`src/rtl/mem_pkg.sv`:
```
// Shared types and constants for the unified-memory responder.
// Select tags, FSM state encoding and default widths live here.
package mem_pkg;

  localparam int DEF_ADDR_WIDTH = 5;
  localparam int DEF_DATA_WIDTH = 32;
  localparam int DEF_LATENCY    = 2;
  localparam int CNT_WIDTH      = 4;

  localparam logic SEL_INST = 1'b0;
  localparam logic SEL_OP   = 1'b1;

  typedef enum logic [1:0] {
    IDLE = 2'd0,
    WAIT = 2'd1,
    RESP = 2'd2
  } state_t;

  // Counter start value so that LATENCY wait cycles are spent in WAIT.
  function automatic logic [CNT_WIDTH-1:0] wait_load(input int latency);
    return (latency > 0) ? CNT_WIDTH'(latency - 1) : '0;
  endfunction

endpackage

```
`src/rtl/shared_mem_responder_if.sv`:
```
// Request/response bus between the core's address mux and the shared memory.
// Both channels use valid/ready: a transfer happens on a rising edge where
// valid and ready are both high; the sender holds its payload stable while
// valid is high and ready is low.
interface shared_mem_responder_if
  import mem_pkg::*;
#(
  parameter int ADDR_WIDTH = DEF_ADDR_WIDTH,
  parameter int DATA_WIDTH = DEF_DATA_WIDTH
);

  logic                  req_valid;
  logic                  req_ready;
  logic                  req_sel;
  logic [ADDR_WIDTH-1:0] req_addr;
  logic                  req_we;
  logic [DATA_WIDTH-1:0] req_wdata;

  logic                  resp_valid;
  logic                  resp_ready;
  logic [DATA_WIDTH-1:0] resp_data;
  logic                  resp_sel;
  logic                  resp_err;

  modport master (
    output req_valid, req_sel, req_addr, req_we, req_wdata, resp_ready,
    input  req_ready, resp_valid, resp_data, resp_sel, resp_err
  );

  modport slave (
    input  req_valid, req_sel, req_addr, req_we, req_wdata, resp_ready,
    output req_ready, resp_valid, resp_data, resp_sel, resp_err
  );

endinterface

```
`src/rtl/mem_array.sv`:
```
// Register-file storage: one synchronous write port, one asynchronous read
// port, every word cleared by the asynchronous active-low reset.
module mem_array
  import mem_pkg::*;
#(
  parameter int ADDR_WIDTH = DEF_ADDR_WIDTH,
  parameter int DATA_WIDTH = DEF_DATA_WIDTH
) (
  input  logic                  clk,
  input  logic                  rst_n,
  input  logic                  we,
  input  logic [ADDR_WIDTH-1:0] waddr,
  input  logic [DATA_WIDTH-1:0] wdata,
  input  logic [ADDR_WIDTH-1:0] raddr,
  output logic [DATA_WIDTH-1:0] rdata
);

  localparam int DEPTH = 1 << ADDR_WIDTH;

  logic [DATA_WIDTH-1:0] mem_q [DEPTH];
  logic [DATA_WIDTH-1:0] mem_d [DEPTH];

  always_comb begin
    mem_d = mem_q;
    if (we) begin
      mem_d[waddr] = wdata;
    end
  end

  always_ff @(posedge clk or negedge rst_n) begin
    if (!rst_n) begin
      for (int i = 0; i < DEPTH; i++) begin
        mem_q[i] <= '0;
      end
    end else begin
      mem_q <= mem_d;
    end
  end

  assign rdata = mem_q[raddr];

endmodule

```
`src/rtl/shared_mem_responder.sv`:
```
// Unified instruction/operand memory responder: one outstanding request,
// LATENCY wait states, then a registered response held until accepted.
module shared_mem_responder
  import mem_pkg::*;
#(
  parameter int ADDR_WIDTH = DEF_ADDR_WIDTH,
  parameter int DATA_WIDTH = DEF_DATA_WIDTH,
  parameter int LATENCY    = DEF_LATENCY
) (
  input  logic                    clk,
  input  logic                    rst_n,
  shared_mem_responder_if.slave   bus,
  output state_t                  dbg_state
);

  localparam logic [CNT_WIDTH-1:0] CNT_LOAD = wait_load(LATENCY);

  state_t                 state_q, state_d;
  logic [CNT_WIDTH-1:0]   cnt_q, cnt_d;
  logic [ADDR_WIDTH-1:0]  addr_q, addr_d;
  logic                   sel_q, sel_d;
  logic                   we_q, we_d;
  logic [DATA_WIDTH-1:0]  wdata_q, wdata_d;
  logic [DATA_WIDTH-1:0]  resp_data_q, resp_data_d;
  logic                   resp_sel_q, resp_sel_d;
  logic                   resp_err_q, resp_err_d;
  logic                   req_ready_q, req_ready_d;
  logic                   resp_valid_q, resp_valid_d;

  logic [ADDR_WIDTH-1:0]  cur_addr;
  logic                   cur_sel;
  logic                   cur_we;
  logic [DATA_WIDTH-1:0]  cur_wdata;
  logic                   enter_resp;
  logic                   legal_wr;
  logic                   mem_we;
  logic [DATA_WIDTH-1:0]  mem_rdata;

  mem_array #(
    .ADDR_WIDTH (ADDR_WIDTH),
    .DATA_WIDTH (DATA_WIDTH)
  ) u_mem (
    .clk   (clk),
    .rst_n (rst_n),
    .we    (mem_we),
    .waddr (cur_addr),
    .wdata (cur_wdata),
    .raddr (cur_addr),
    .rdata (mem_rdata)
  );

  always_comb begin
    state_d     = state_q;
    cnt_d       = cnt_q;
    addr_d      = addr_q;
    sel_d       = sel_q;
    we_d        = we_q;
    wdata_d     = wdata_q;
    resp_data_d = resp_data_q;
    resp_sel_d  = resp_sel_q;
    resp_err_d  = resp_err_q;
    enter_resp  = 1'b0;
    // With zero wait states the response is built from the live request.
    cur_addr    = addr_q;
    cur_sel     = sel_q;
    cur_we      = we_q;
    cur_wdata   = wdata_q;

    unique case (state_q)
      IDLE: begin
        cur_addr  = bus.req_addr;
        cur_sel   = bus.req_sel;
        cur_we    = bus.req_we;
        cur_wdata = bus.req_wdata;
        if (bus.req_valid) begin
          addr_d  = bus.req_addr;
          sel_d   = bus.req_sel;
          we_d    = bus.req_we;
          wdata_d = bus.req_wdata;
          cnt_d   = CNT_LOAD;
          if (LATENCY == 0) begin
            state_d    = RESP;
            enter_resp = 1'b1;
          end else begin
            state_d = WAIT;
          end
        end
      end
      WAIT: begin
        if (cnt_q == '0) begin
          state_d    = RESP;
          enter_resp = 1'b1;
        end else begin
          cnt_d = cnt_q - 1'b1;
        end
      end
      RESP: begin
        if (bus.resp_ready) begin
          state_d = IDLE;
        end
      end
      default: state_d = IDLE;
    endcase

    // Writes commit on the RESP entry edge, so a reset in WAIT drops them.
    legal_wr = cur_we && (cur_sel == SEL_OP);
    mem_we   = enter_resp && legal_wr;
    if (enter_resp) begin
      resp_data_d = legal_wr ? cur_wdata : mem_rdata;
      resp_sel_d  = cur_sel;
      resp_err_d  = cur_we && (cur_sel == SEL_INST);
    end

    req_ready_d  = (state_d == IDLE);
    resp_valid_d = (state_d == RESP);
  end

  always_ff @(posedge clk or negedge rst_n) begin
    if (!rst_n) begin
      state_q      <= IDLE;
      cnt_q        <= '0;
      addr_q       <= '0;
      sel_q        <= 1'b0;
      we_q         <= 1'b0;
      wdata_q      <= '0;
      resp_data_q  <= '0;
      resp_sel_q   <= 1'b0;
      resp_err_q   <= 1'b0;
      req_ready_q  <= 1'b1;
      resp_valid_q <= 1'b0;
    end else begin
      state_q      <= state_d;
      cnt_q        <= cnt_d;
      addr_q       <= addr_d;
      sel_q        <= sel_d;
      we_q         <= we_d;
      wdata_q      <= wdata_d;
      resp_data_q  <= resp_data_d;
      resp_sel_q   <= resp_sel_d;
      resp_err_q   <= resp_err_d;
      req_ready_q  <= req_ready_d;
      resp_valid_q <= resp_valid_d;
    end
  end

  assign bus.req_ready  = req_ready_q;
  assign bus.resp_valid = resp_valid_q;
  assign bus.resp_data  = resp_data_q;
  assign bus.resp_sel   = resp_sel_q;
  assign bus.resp_err   = resp_err_q;
  assign dbg_state      = state_q;

endmodule
```
`src/flat_wrapper.sv`:
```
// flat-port wrapper written by rule: the top's interface ports become plain ports
module shared_mem_responder_flat import mem_pkg::*;
#(
  parameter int ADDR_WIDTH = DEF_ADDR_WIDTH,
  parameter int DATA_WIDTH = DEF_DATA_WIDTH,
  parameter int LATENCY    = DEF_LATENCY
)
  (clk, rst_n, dbg_state, bus_req_valid, bus_req_sel, bus_req_addr, bus_req_we, bus_req_wdata, bus_resp_ready, bus_req_ready, bus_resp_valid, bus_resp_data, bus_resp_sel, bus_resp_err);
  shared_mem_responder_if #(.ADDR_WIDTH(ADDR_WIDTH), .DATA_WIDTH(DATA_WIDTH)) bus_i ();
  input  logic clk;
  input  logic rst_n;
  output state_t dbg_state;
  input wire logic [$bits(bus_i.req_valid)-1:0] bus_req_valid;
  input wire logic [$bits(bus_i.req_sel)-1:0] bus_req_sel;
  input wire logic [$bits(bus_i.req_addr)-1:0] bus_req_addr;
  input wire logic [$bits(bus_i.req_we)-1:0] bus_req_we;
  input wire logic [$bits(bus_i.req_wdata)-1:0] bus_req_wdata;
  input wire logic [$bits(bus_i.resp_ready)-1:0] bus_resp_ready;
  output wire logic [$bits(bus_i.req_ready)-1:0] bus_req_ready;
  output wire logic [$bits(bus_i.resp_valid)-1:0] bus_resp_valid;
  output wire logic [$bits(bus_i.resp_data)-1:0] bus_resp_data;
  output wire logic [$bits(bus_i.resp_sel)-1:0] bus_resp_sel;
  output wire logic [$bits(bus_i.resp_err)-1:0] bus_resp_err;
  assign bus_i.req_valid = bus_req_valid;
  assign bus_i.req_sel = bus_req_sel;
  assign bus_i.req_addr = bus_req_addr;
  assign bus_i.req_we = bus_req_we;
  assign bus_i.req_wdata = bus_req_wdata;
  assign bus_i.resp_ready = bus_resp_ready;
  assign bus_req_ready = bus_i.req_ready;
  assign bus_resp_valid = bus_i.resp_valid;
  assign bus_resp_data = bus_i.resp_data;
  assign bus_resp_sel = bus_i.resp_sel;
  assign bus_resp_err = bus_i.resp_err;
  shared_mem_responder #(.ADDR_WIDTH(ADDR_WIDTH), .DATA_WIDTH(DATA_WIDTH), .LATENCY(LATENCY)) u_core (.clk(clk), .rst_n(rst_n), .bus(bus_i), .dbg_state(dbg_state));
endmodule
```
`config.mk`:
```
export PLATFORM = ihp-sg13g2
export DESIGN_NAME = shared_mem_responder_flat
export DESIGN_NICKNAME = d
export VERILOG_FILES = /design/src/rtl/mem_pkg.sv /design/src/rtl/shared_mem_responder_if.sv /design/src/rtl/mem_array.sv /design/src/rtl/shared_mem_responder.sv /design/src/flat_wrapper.sv
export SDC_FILE = /design/constraint.sdc
export NUM_CORES = 2
export LEC_CHECK = 0
export BUFFER_PORTS_ARGS = -buffer_cell sg13g2_buf_2
export CORE_UTILIZATION = 60
export DETAILED_ROUTE_END_ITERATION = 7
export GPL_ROUTABILITY_DRIVEN = 0
export GPL_TIMING_DRIVEN = 0
export HOLD_SLACK_MARGIN = 0.15
export PLACE_DENSITY = 0.8
export SLEW_MARGIN = 20
export SYNTH_ARGS = -nofsm -noshare
export SYNTH_HDL_FRONTEND = slang
export SYNTH_SLANG_ARGS = --single-unit
```
`constraint.sdc`:
```
create_clock -name clk -period 2.4 [get_ports clk]
set_input_delay 0.24 -clock clk [delete_from_list [all_inputs] [get_ports clk]]
set_output_delay 0.24 -clock clk [all_outputs]
set_load 0.03 [all_outputs]
```
---- After elaboration in Yosys (flattened, before gate mapping) ----
Index checks and enable logic that the tools add are counted.
storage, ports and cells
  logic and storage cells ................. 83
  register bits ........................... 1105
  output and inout bits ................... 38
cells by class
  order comparisons ....................... 2
  equality and inequality tests ........... 5
  reductions and logical operators ........ 10
  mux-type cells .......................... 20
  bitwise gates (word level) .............. 2
  add/sub/neg operators ................... 1
operators with widths
  kind                                                                   count
  1024-bit bitwise mux                                                   1
  32-bit binary-select mux with 5-bit select                             1
  32-bit demux with 5-bit select                                         1
  32-bit 2-to-1 mux                                                      5
  4-bit 2-to-1 mux                                                       2
  4-bit case mux with 2 select lines                                     1
  6-bit >= comparator, second input constant                             1
  6-bit by 1-bit < comparator with 1-bit output, second input constant   1
  2-bit 2-to-1 mux                                                       3
  5-bit inverter with 6-bit output                                       1
  2-bit case mux with 3 select lines                                     1
  5-bit 2-to-1 mux                                                       1
  2-bit equality test, second input constant                             2
  1-bit logical AND                                                      4
  2-bit logical NOT                                                      2
  4-bit logical NOT                                                      1
  1-bit 2-to-1 mux                                                       4
  2-bit inequality test, second input constant                           2
  4-bit by 1-bit subtractor with 4-bit output, second input constant     1
  3-bit AND reduction                                                    1
  2-bit by 1-bit equality test with 1-bit output, second input constant  1
  2-bit AND reduction                                                    1
  2-bit nonzero test                                                     1
  1-bit inverter                                                         1

---- Depth between registers and ports, before layout ----
  depth in word-level cells ............... 8
  mapped depth ............................ 13

---- By module ----
From an unflattened synthesis, not the netlist that was laid out.
unflattened totals
  cells, all modules ...................... 3838
  area, all modules ....................... 97745.1 µm²
modules (own cells, without submodules)
  module                seq. area each (µm²)  cells an instance  instances  area each (µm²)
  mem_array             50164.5               3560               1          90518.4
  shared_mem_responder  3919.1                278                1          7226.7

---- Worst setup path after synthesis ----
Ideal clock, no wire load.
  path type ............................... register to register
  start ................................... register u_core.state_q[0], in the netlist u_core.dbg_state[0]
  end ..................................... register u_core.resp_data_q[7], in the netlist u_core.bus.resp_data[7]
  library setup time ...................... 124 ps
  required time ........................... 2276 ps
  period minus slack after synthesis ...... 1690 ps
  slack ................................... 710 ps
  cell stages (with the launch flop) ...... 12
  buffers on the path ..................... 5
  data arrival time ....................... 1565 ps
  cells stage by stage .................... dfrbpq_1 buf_8 or2_1 buf_8 mux2_1 buf_8 buf_16 buf_4 mux4_1 a22oi_1 and4_1 a21oi_1
on the way
  longest elaborated chain between the ends .. 7
  elaborated cells on any way between the ends .. 13
  classes of those cells .................. 1 x eq/ne; 9 x mux; 1 x bitwise; 2 x reduce/logical
RTL lines
  element                                                 line                         text
  start, declared                                         shared_mem_responder.sv:18   state_t state_q, state_d;
  start signal, assigned                                  shared_mem_responder.sv:132  state_q <= state_d;
  2-bit logical NOT                                       shared_mem_responder.sv:69   unique case (state_q)
  5-bit 2-to-1 mux                                        shared_mem_responder.sv:69
  5-bit inverter with 6-bit output (not written as such)  mem_array.sv:40              assign rdata = mem_q[raddr];
  32-bit binary-select mux with 5-bit select              mem_array.sv:40
  32-bit 2-to-1 mux (not written as such) (2 in a row)    mem_array.sv:40
  32-bit 2-to-1 mux                                       shared_mem_responder.sv:109  resp_data_d = legal_wr ? cur_wdata : mem_rdata;
  end signal, assigned                                    shared_mem_responder.sv:138  resp_data_q <= resp_data_d;
  end, declared                                           shared_mem_responder.sv:24   logic [DATA_WIDTH-1:0] resp_data_q, resp_data_d;
Parallel ways exist; a longest one is shown, timed or not. The select of a mux whose other input is x is not followed.
A chain may end at the register's enable or synchronous reset.

---- Worst setup path in the final report ----
  start ................................... input bus_req_addr[3]
  end ..................................... register u_core.u_mem.mem_q[876] (netlist bit)
on the way
  longest elaborated chain between the ends .. 7
  elaborated cells on any way between the ends .. 8
  classes of those cells .................. 2 x order compare; 4 x mux; 1 x bitwise; 1 x reduce/logical
RTL lines
  element                                                                                                     line                        text
  start, declared                                                                                             flat_wrapper.sv:15          input wire logic [$bits(bus_i.req_addr)-1:0] bus_req_addr;
  5-bit 2-to-1 mux *                                                                                          shared_mem_responder.sv:69
  5-bit inverter with 6-bit output (not written as such) *                                                    mem_array.sv:26             mem_d[waddr] = wdata;
  6-bit >= comparator (not written as such) or 6-bit by 1-bit < comparator with 1-bit output (tied branches)  mem_array.sv:26
  1-bit logical AND (not written as such)                                                                     mem_array.sv:26
  32-bit 2-to-1 mux (not written as such)                                                                     mem_array.sv:26
  32-bit demux with 5-bit select *                                                                            mem_array.sv:26
  1024-bit bitwise mux *                                                                                      mem_array.sv:26
  end signal, assigned                                                                                        mem_array.sv:36             mem_q <= mem_d;
  end, declared                                                                                               mem_array.sv:20             logic [DATA_WIDTH-1:0] mem_q [DEPTH];
Mark *: on every way between the ends. The rest lies on a longest branch, timed or not.

==> load_flow_metrics.sql <==
INSERT INTO impl_metrics (metric_group, metric, value, unit) VALUES
('sta', 'finalSetupViolations', '85', ''),
('drt', 'route.vias.total', '47273', ''),
('floorplanning', 'tapCellCount', '0', ''),
('critical_path', 'arrival', '2.77', 'ns'),
('sta', 'final_hold_viol_count', '0', ''),
('drt', 'wl_metal4', '58.3', 'mm'),
('grt', 'grt_first_pass_wirelength', '435', 'mm'),
('layout', 'layout.cells.most_common_list', '1102 x dfrbpq_1, 1060 x nor2_1, 1035 x a21oi_1, 581 x buf_1, 295 x buf_8', ''),
('worst_hold_path', 'holdCritPathClass', 'flop to flop', ''),
('critical_path', 'timing.critical_path.slowest_cell_delay', '0.36', 'ns'),
('logic_synthesis', 'synth_nets', '4621', ''),
('place', 'dp_hpwl', '244', 'mm'),
('critical_path', 'timing.critical_path.to_type', 'flop', ''),
('run_status', 'failed_checks', 'max-fanout violations, negative setup slack', ''),
('clocking', 'clkTransAtPathRegs', '0.02', 'ns'),
('critical_path', 'cpMaxStageDelayCell', 'dlygate4sd3_1', ''),
('layout', 'antennaDiodeCount', '0', ''),
('flow_run', 'max-cap-violations', '0', ''),
('sta', 'timing.final.ws_setup', '-0.0718', 'ns'),
('logic_synthesis', 'fraction_of_the_yosys_area_taken_by_sequential_cells', '56.1', '%'),
('floorplanning', 'std_cell_rows', '105', ''),
('sta', 'max-slew-margin-rel', '76.7', '%'),
('grt', 'number_of_antenna_violations_at_the_first_check_in_global_routing', '1', ''),
('power_and_ir_drop', 'ir_drop', '10800', 'µV'),
('power_and_ir_drop', 'static-leakage-power', '3960', 'nW'),
('floorplanning', 'die_width', '436', 'µm'),
('run_status', 'status', 'complete, but fails checks', ''),
('critical_path', 'worst_setup_path_start_kind', 'input pin', ''),
('grt', 'number_of_global_route_vias_before_repair', '43412', ''),
('drt', 'detail-route-antenna-nets', '0', ''),
('drt', 'wl_per_instance', '58.6', 'µm'),
('clocking', 'tritoncts', 'built', ''),
('layout', 'finish.instance_area', '0.113', 'mm²'),
('worst_hold_path', 'worst_hold_path.num_cells', '2', ''),
('floorplanning', 'design.core.area', '0.159', 'mm²'),
('place', 'placed_cells_incl_taps', '5286', ''),
('clocking', 'clock_tree.htree_level_count', '5', ''),
('drt', 'metal2_length', '123', 'mm'),
('drt', 'post_route_drc_violation_count', '0', ''),
('clocking', 'cts_inserted_buffers', '187', ''),
('floorplanning', 'start_util', '60.7', '%'),
('sta', 'clock_skews', '0.0218', 'ns'),
('logic_synthesis', 'avgSynthCellArea', '21.1', 'µm²'),
('clocking', 'cts.root.buffer_cell', 'buf_16', ''),
('layout', 'fillCellCount', '6099', ''),
('sta', 'timing.final.crit_period', '2.47', 'ns'),
('layout', 'final-instance-count-excl-fill', '5568', ''),
('clocking', 'cts_max_path_buffers', '4', ''),
('critical_path', 'rr_endpoint', 'u_core.bus.resp_data[1]', ''),
('critical_path', 'crit_chain', 'dlygate4sd3_1, buf_2, buf_4, buf_1, nor4_1, a21o_1, buf_2, buf_8, buf_4, nand2_2, nor2_2, buf_8, buf_2, buf_8, buf_1, nor2_1, a21oi_1', ''),
('critical_path', 'critical_path_buf_inv_count', '11', ''),
('logic_synthesis', 'synth_area', '0.0965', 'mm²'),
('logic_synthesis', 'ys_warn_count', '1', ''),
('sta', 'worst_pin_slew', '0.584', 'ns'),
('layout', 'synthToLayoutAreaGrowth', '17.6', '%'),
('sta', 'max_fanout_violation_count', '1', ''),
('sta', 'final-max-slew-violation-count', '0', ''),
('sta', 'maxClockFrequency', '405', 'MHz'),
('critical_path', 'ff2ff_path_depth', '13', ''),
('drt', 'routed_wirelength', '326', 'mm'),
('floorplanning', 'die_area', '0.190', 'mm²'),
('critical_path', 'crit_family', 'buffers and inverters', ''),
('critical_path', 'reg2reg_slack', '-0.05', 'ns'),
('critical_path', 'timing.setup.critical_path_class', 'input pin to flop', ''),
('logic_synthesis', 'synth_cells', '4578', ''),
('drt', 'drt_first_iter_violations', '6485', ''),
('grt', 'grt_max_degree', '17', ''),
('logic_synthesis', 'synthDistinctLibCells', '34', ''),
('place', 'numPortBuffers', '76', ''),
('logic_synthesis', 'postSynth.topFlopCell', 'dfrbpq_1', ''),
('grt', 'groute.usage.overall', '21.4', '%');
[cell usage after synthesis, drive strengths merged, types with 4 or more instances]
cell,n,share of area [%]
nor2,1076,8.2
o21ai,27,0.25
nor3,17,0.16
nor2b,30,0.36
nand3,22,0.21
a21o,4,0.053
mux4,225,8.9
inv,15,0.085
and4,8,0.12
a21oi,1167,12
buf,514,9.2
nand4,15,0.17
and2,55,0.52
dfrbpq,1104,56
mux2,105,2.0
and3,10,0.13
or2,4,0.038
a221oi,24,0.36
a22oi,86,0.97
nor4,9,0.12
nand2b,10,0.10
nand2,47,0.35
[state kept, by name, summed over array words and instances (netlist names)]
signal and flops:
u_core.we_q 1, u_core.cnt_q 4, u_core.bus.resp_valid 1, u_core.wdata_q 32, u_core.sel_q 1, u_core.bus.resp_err 1
u_core.addr_q 5, u_core.bus.resp_sel 1, u_core.bus.resp_data 32, u_core.bus.req_ready 1, u_core.dbg_state 1, u_core.u_mem.mem_q 1024
[routing by layer]
layer / track usage [%] / share of wire [%]
Metal2: 44.6 / 38
Metal4: 8.65 / 18
Metal5: 1.49 / 3.0
Metal3: 32.7 / 42
[power by group]
part	switching, mW	internal (mW)
sequential	2.88	35.5
clock	6.00	11.9
combinational	16.5	12.0
total	25.4	59.5
[cell type report]
| class | instances | area, µm² | area share [%] |
|---|---|---|---|
| Timing Repair Buffer | 793 | 7770 | 6.85 |
| Sequential cell | 1104 | 54100 | 47.7 |
| Clock buffer | 197 | 8940 | 7.88 |
| Buffer | 514 | 9060 | 7.98 |
| Inverter | 15 | 81.6 | 0.0720 |
| Multi-Input combinational cell | 2945 | 33500 | 29.6 |
[stage by stage]
step	util (%)	total power [mW]	setup slack (ns)	setup TNS (ns)
6_report	71.4	84.8	-0.0718	-2.33
5_1_grt	71.4	86.0	-0.154	-0.281
4_1_cts	70.9	82.7	0.000894	0
3_5_place_dp	64.0	64.2	-1.76	-367.72
3_3_place_gp	61.2	62.4	-12.07	-
2_1_floorplan	-	52.8	0.710	0
[worst register-to-register path: stages, from the launching register on]
cell      delay [ns]
dfrbpq_2        0.19
buf_8           0.09
or2_1           0.12
buf_8           0.10
mux2_1          0.17
buf_8           0.10
buf_4           0.13
buf_4           0.22
buf_8           0.15
buf_2           0.28
mux4_1          0.26
a22oi_1         0.26
and4_1          0.22
nor2_1          0.04
[cells by family (layout without fill, tap and decap cells)]
| group | after synthesis | count (layout) | synth area share (%) |
|---|---|---|---|
| buf+inv | 529 | 1519 | 9.27 |
| flops | 1104 | 1104 | 56.1 |
| mux | 330 | 330 | 10.9 |
| compound gates | 1308 | 1308 | 13.3 |
| simple gates | 1307 | 1307 | 10.5 |
[timing repair]
action,4_1_cts,5_1_grt
endpoints found under the hold margin,41,0
setup buffers,3,41
hold buffers,41,0
resized for setup,280,116
pin swaps,18,9
setup endpoints to repair,1006,724
[how the worst max path moves through the flow]
stage	startpoint	to	depth (start not counted)
4_1_cts	u_core.dbg_state[0]	u_core.u_mem.mem_q[231]	16
3_3_place_gp	rst_n	u_core.u_mem.mem_q[349]	1
2_1_floorplan	u_core.dbg_state[0]	u_core.bus.resp_data[7]	11
3_5_place_dp	u_core.dbg_state[0]	u_core.bus.resp_data[14]	15
6_report	bus_req_addr[3]	u_core.u_mem.mem_q[876]	17
5_1_grt	u_core.bus.resp_valid	u_core.bus.resp_err	25
(Power assumes the default switching activity.)
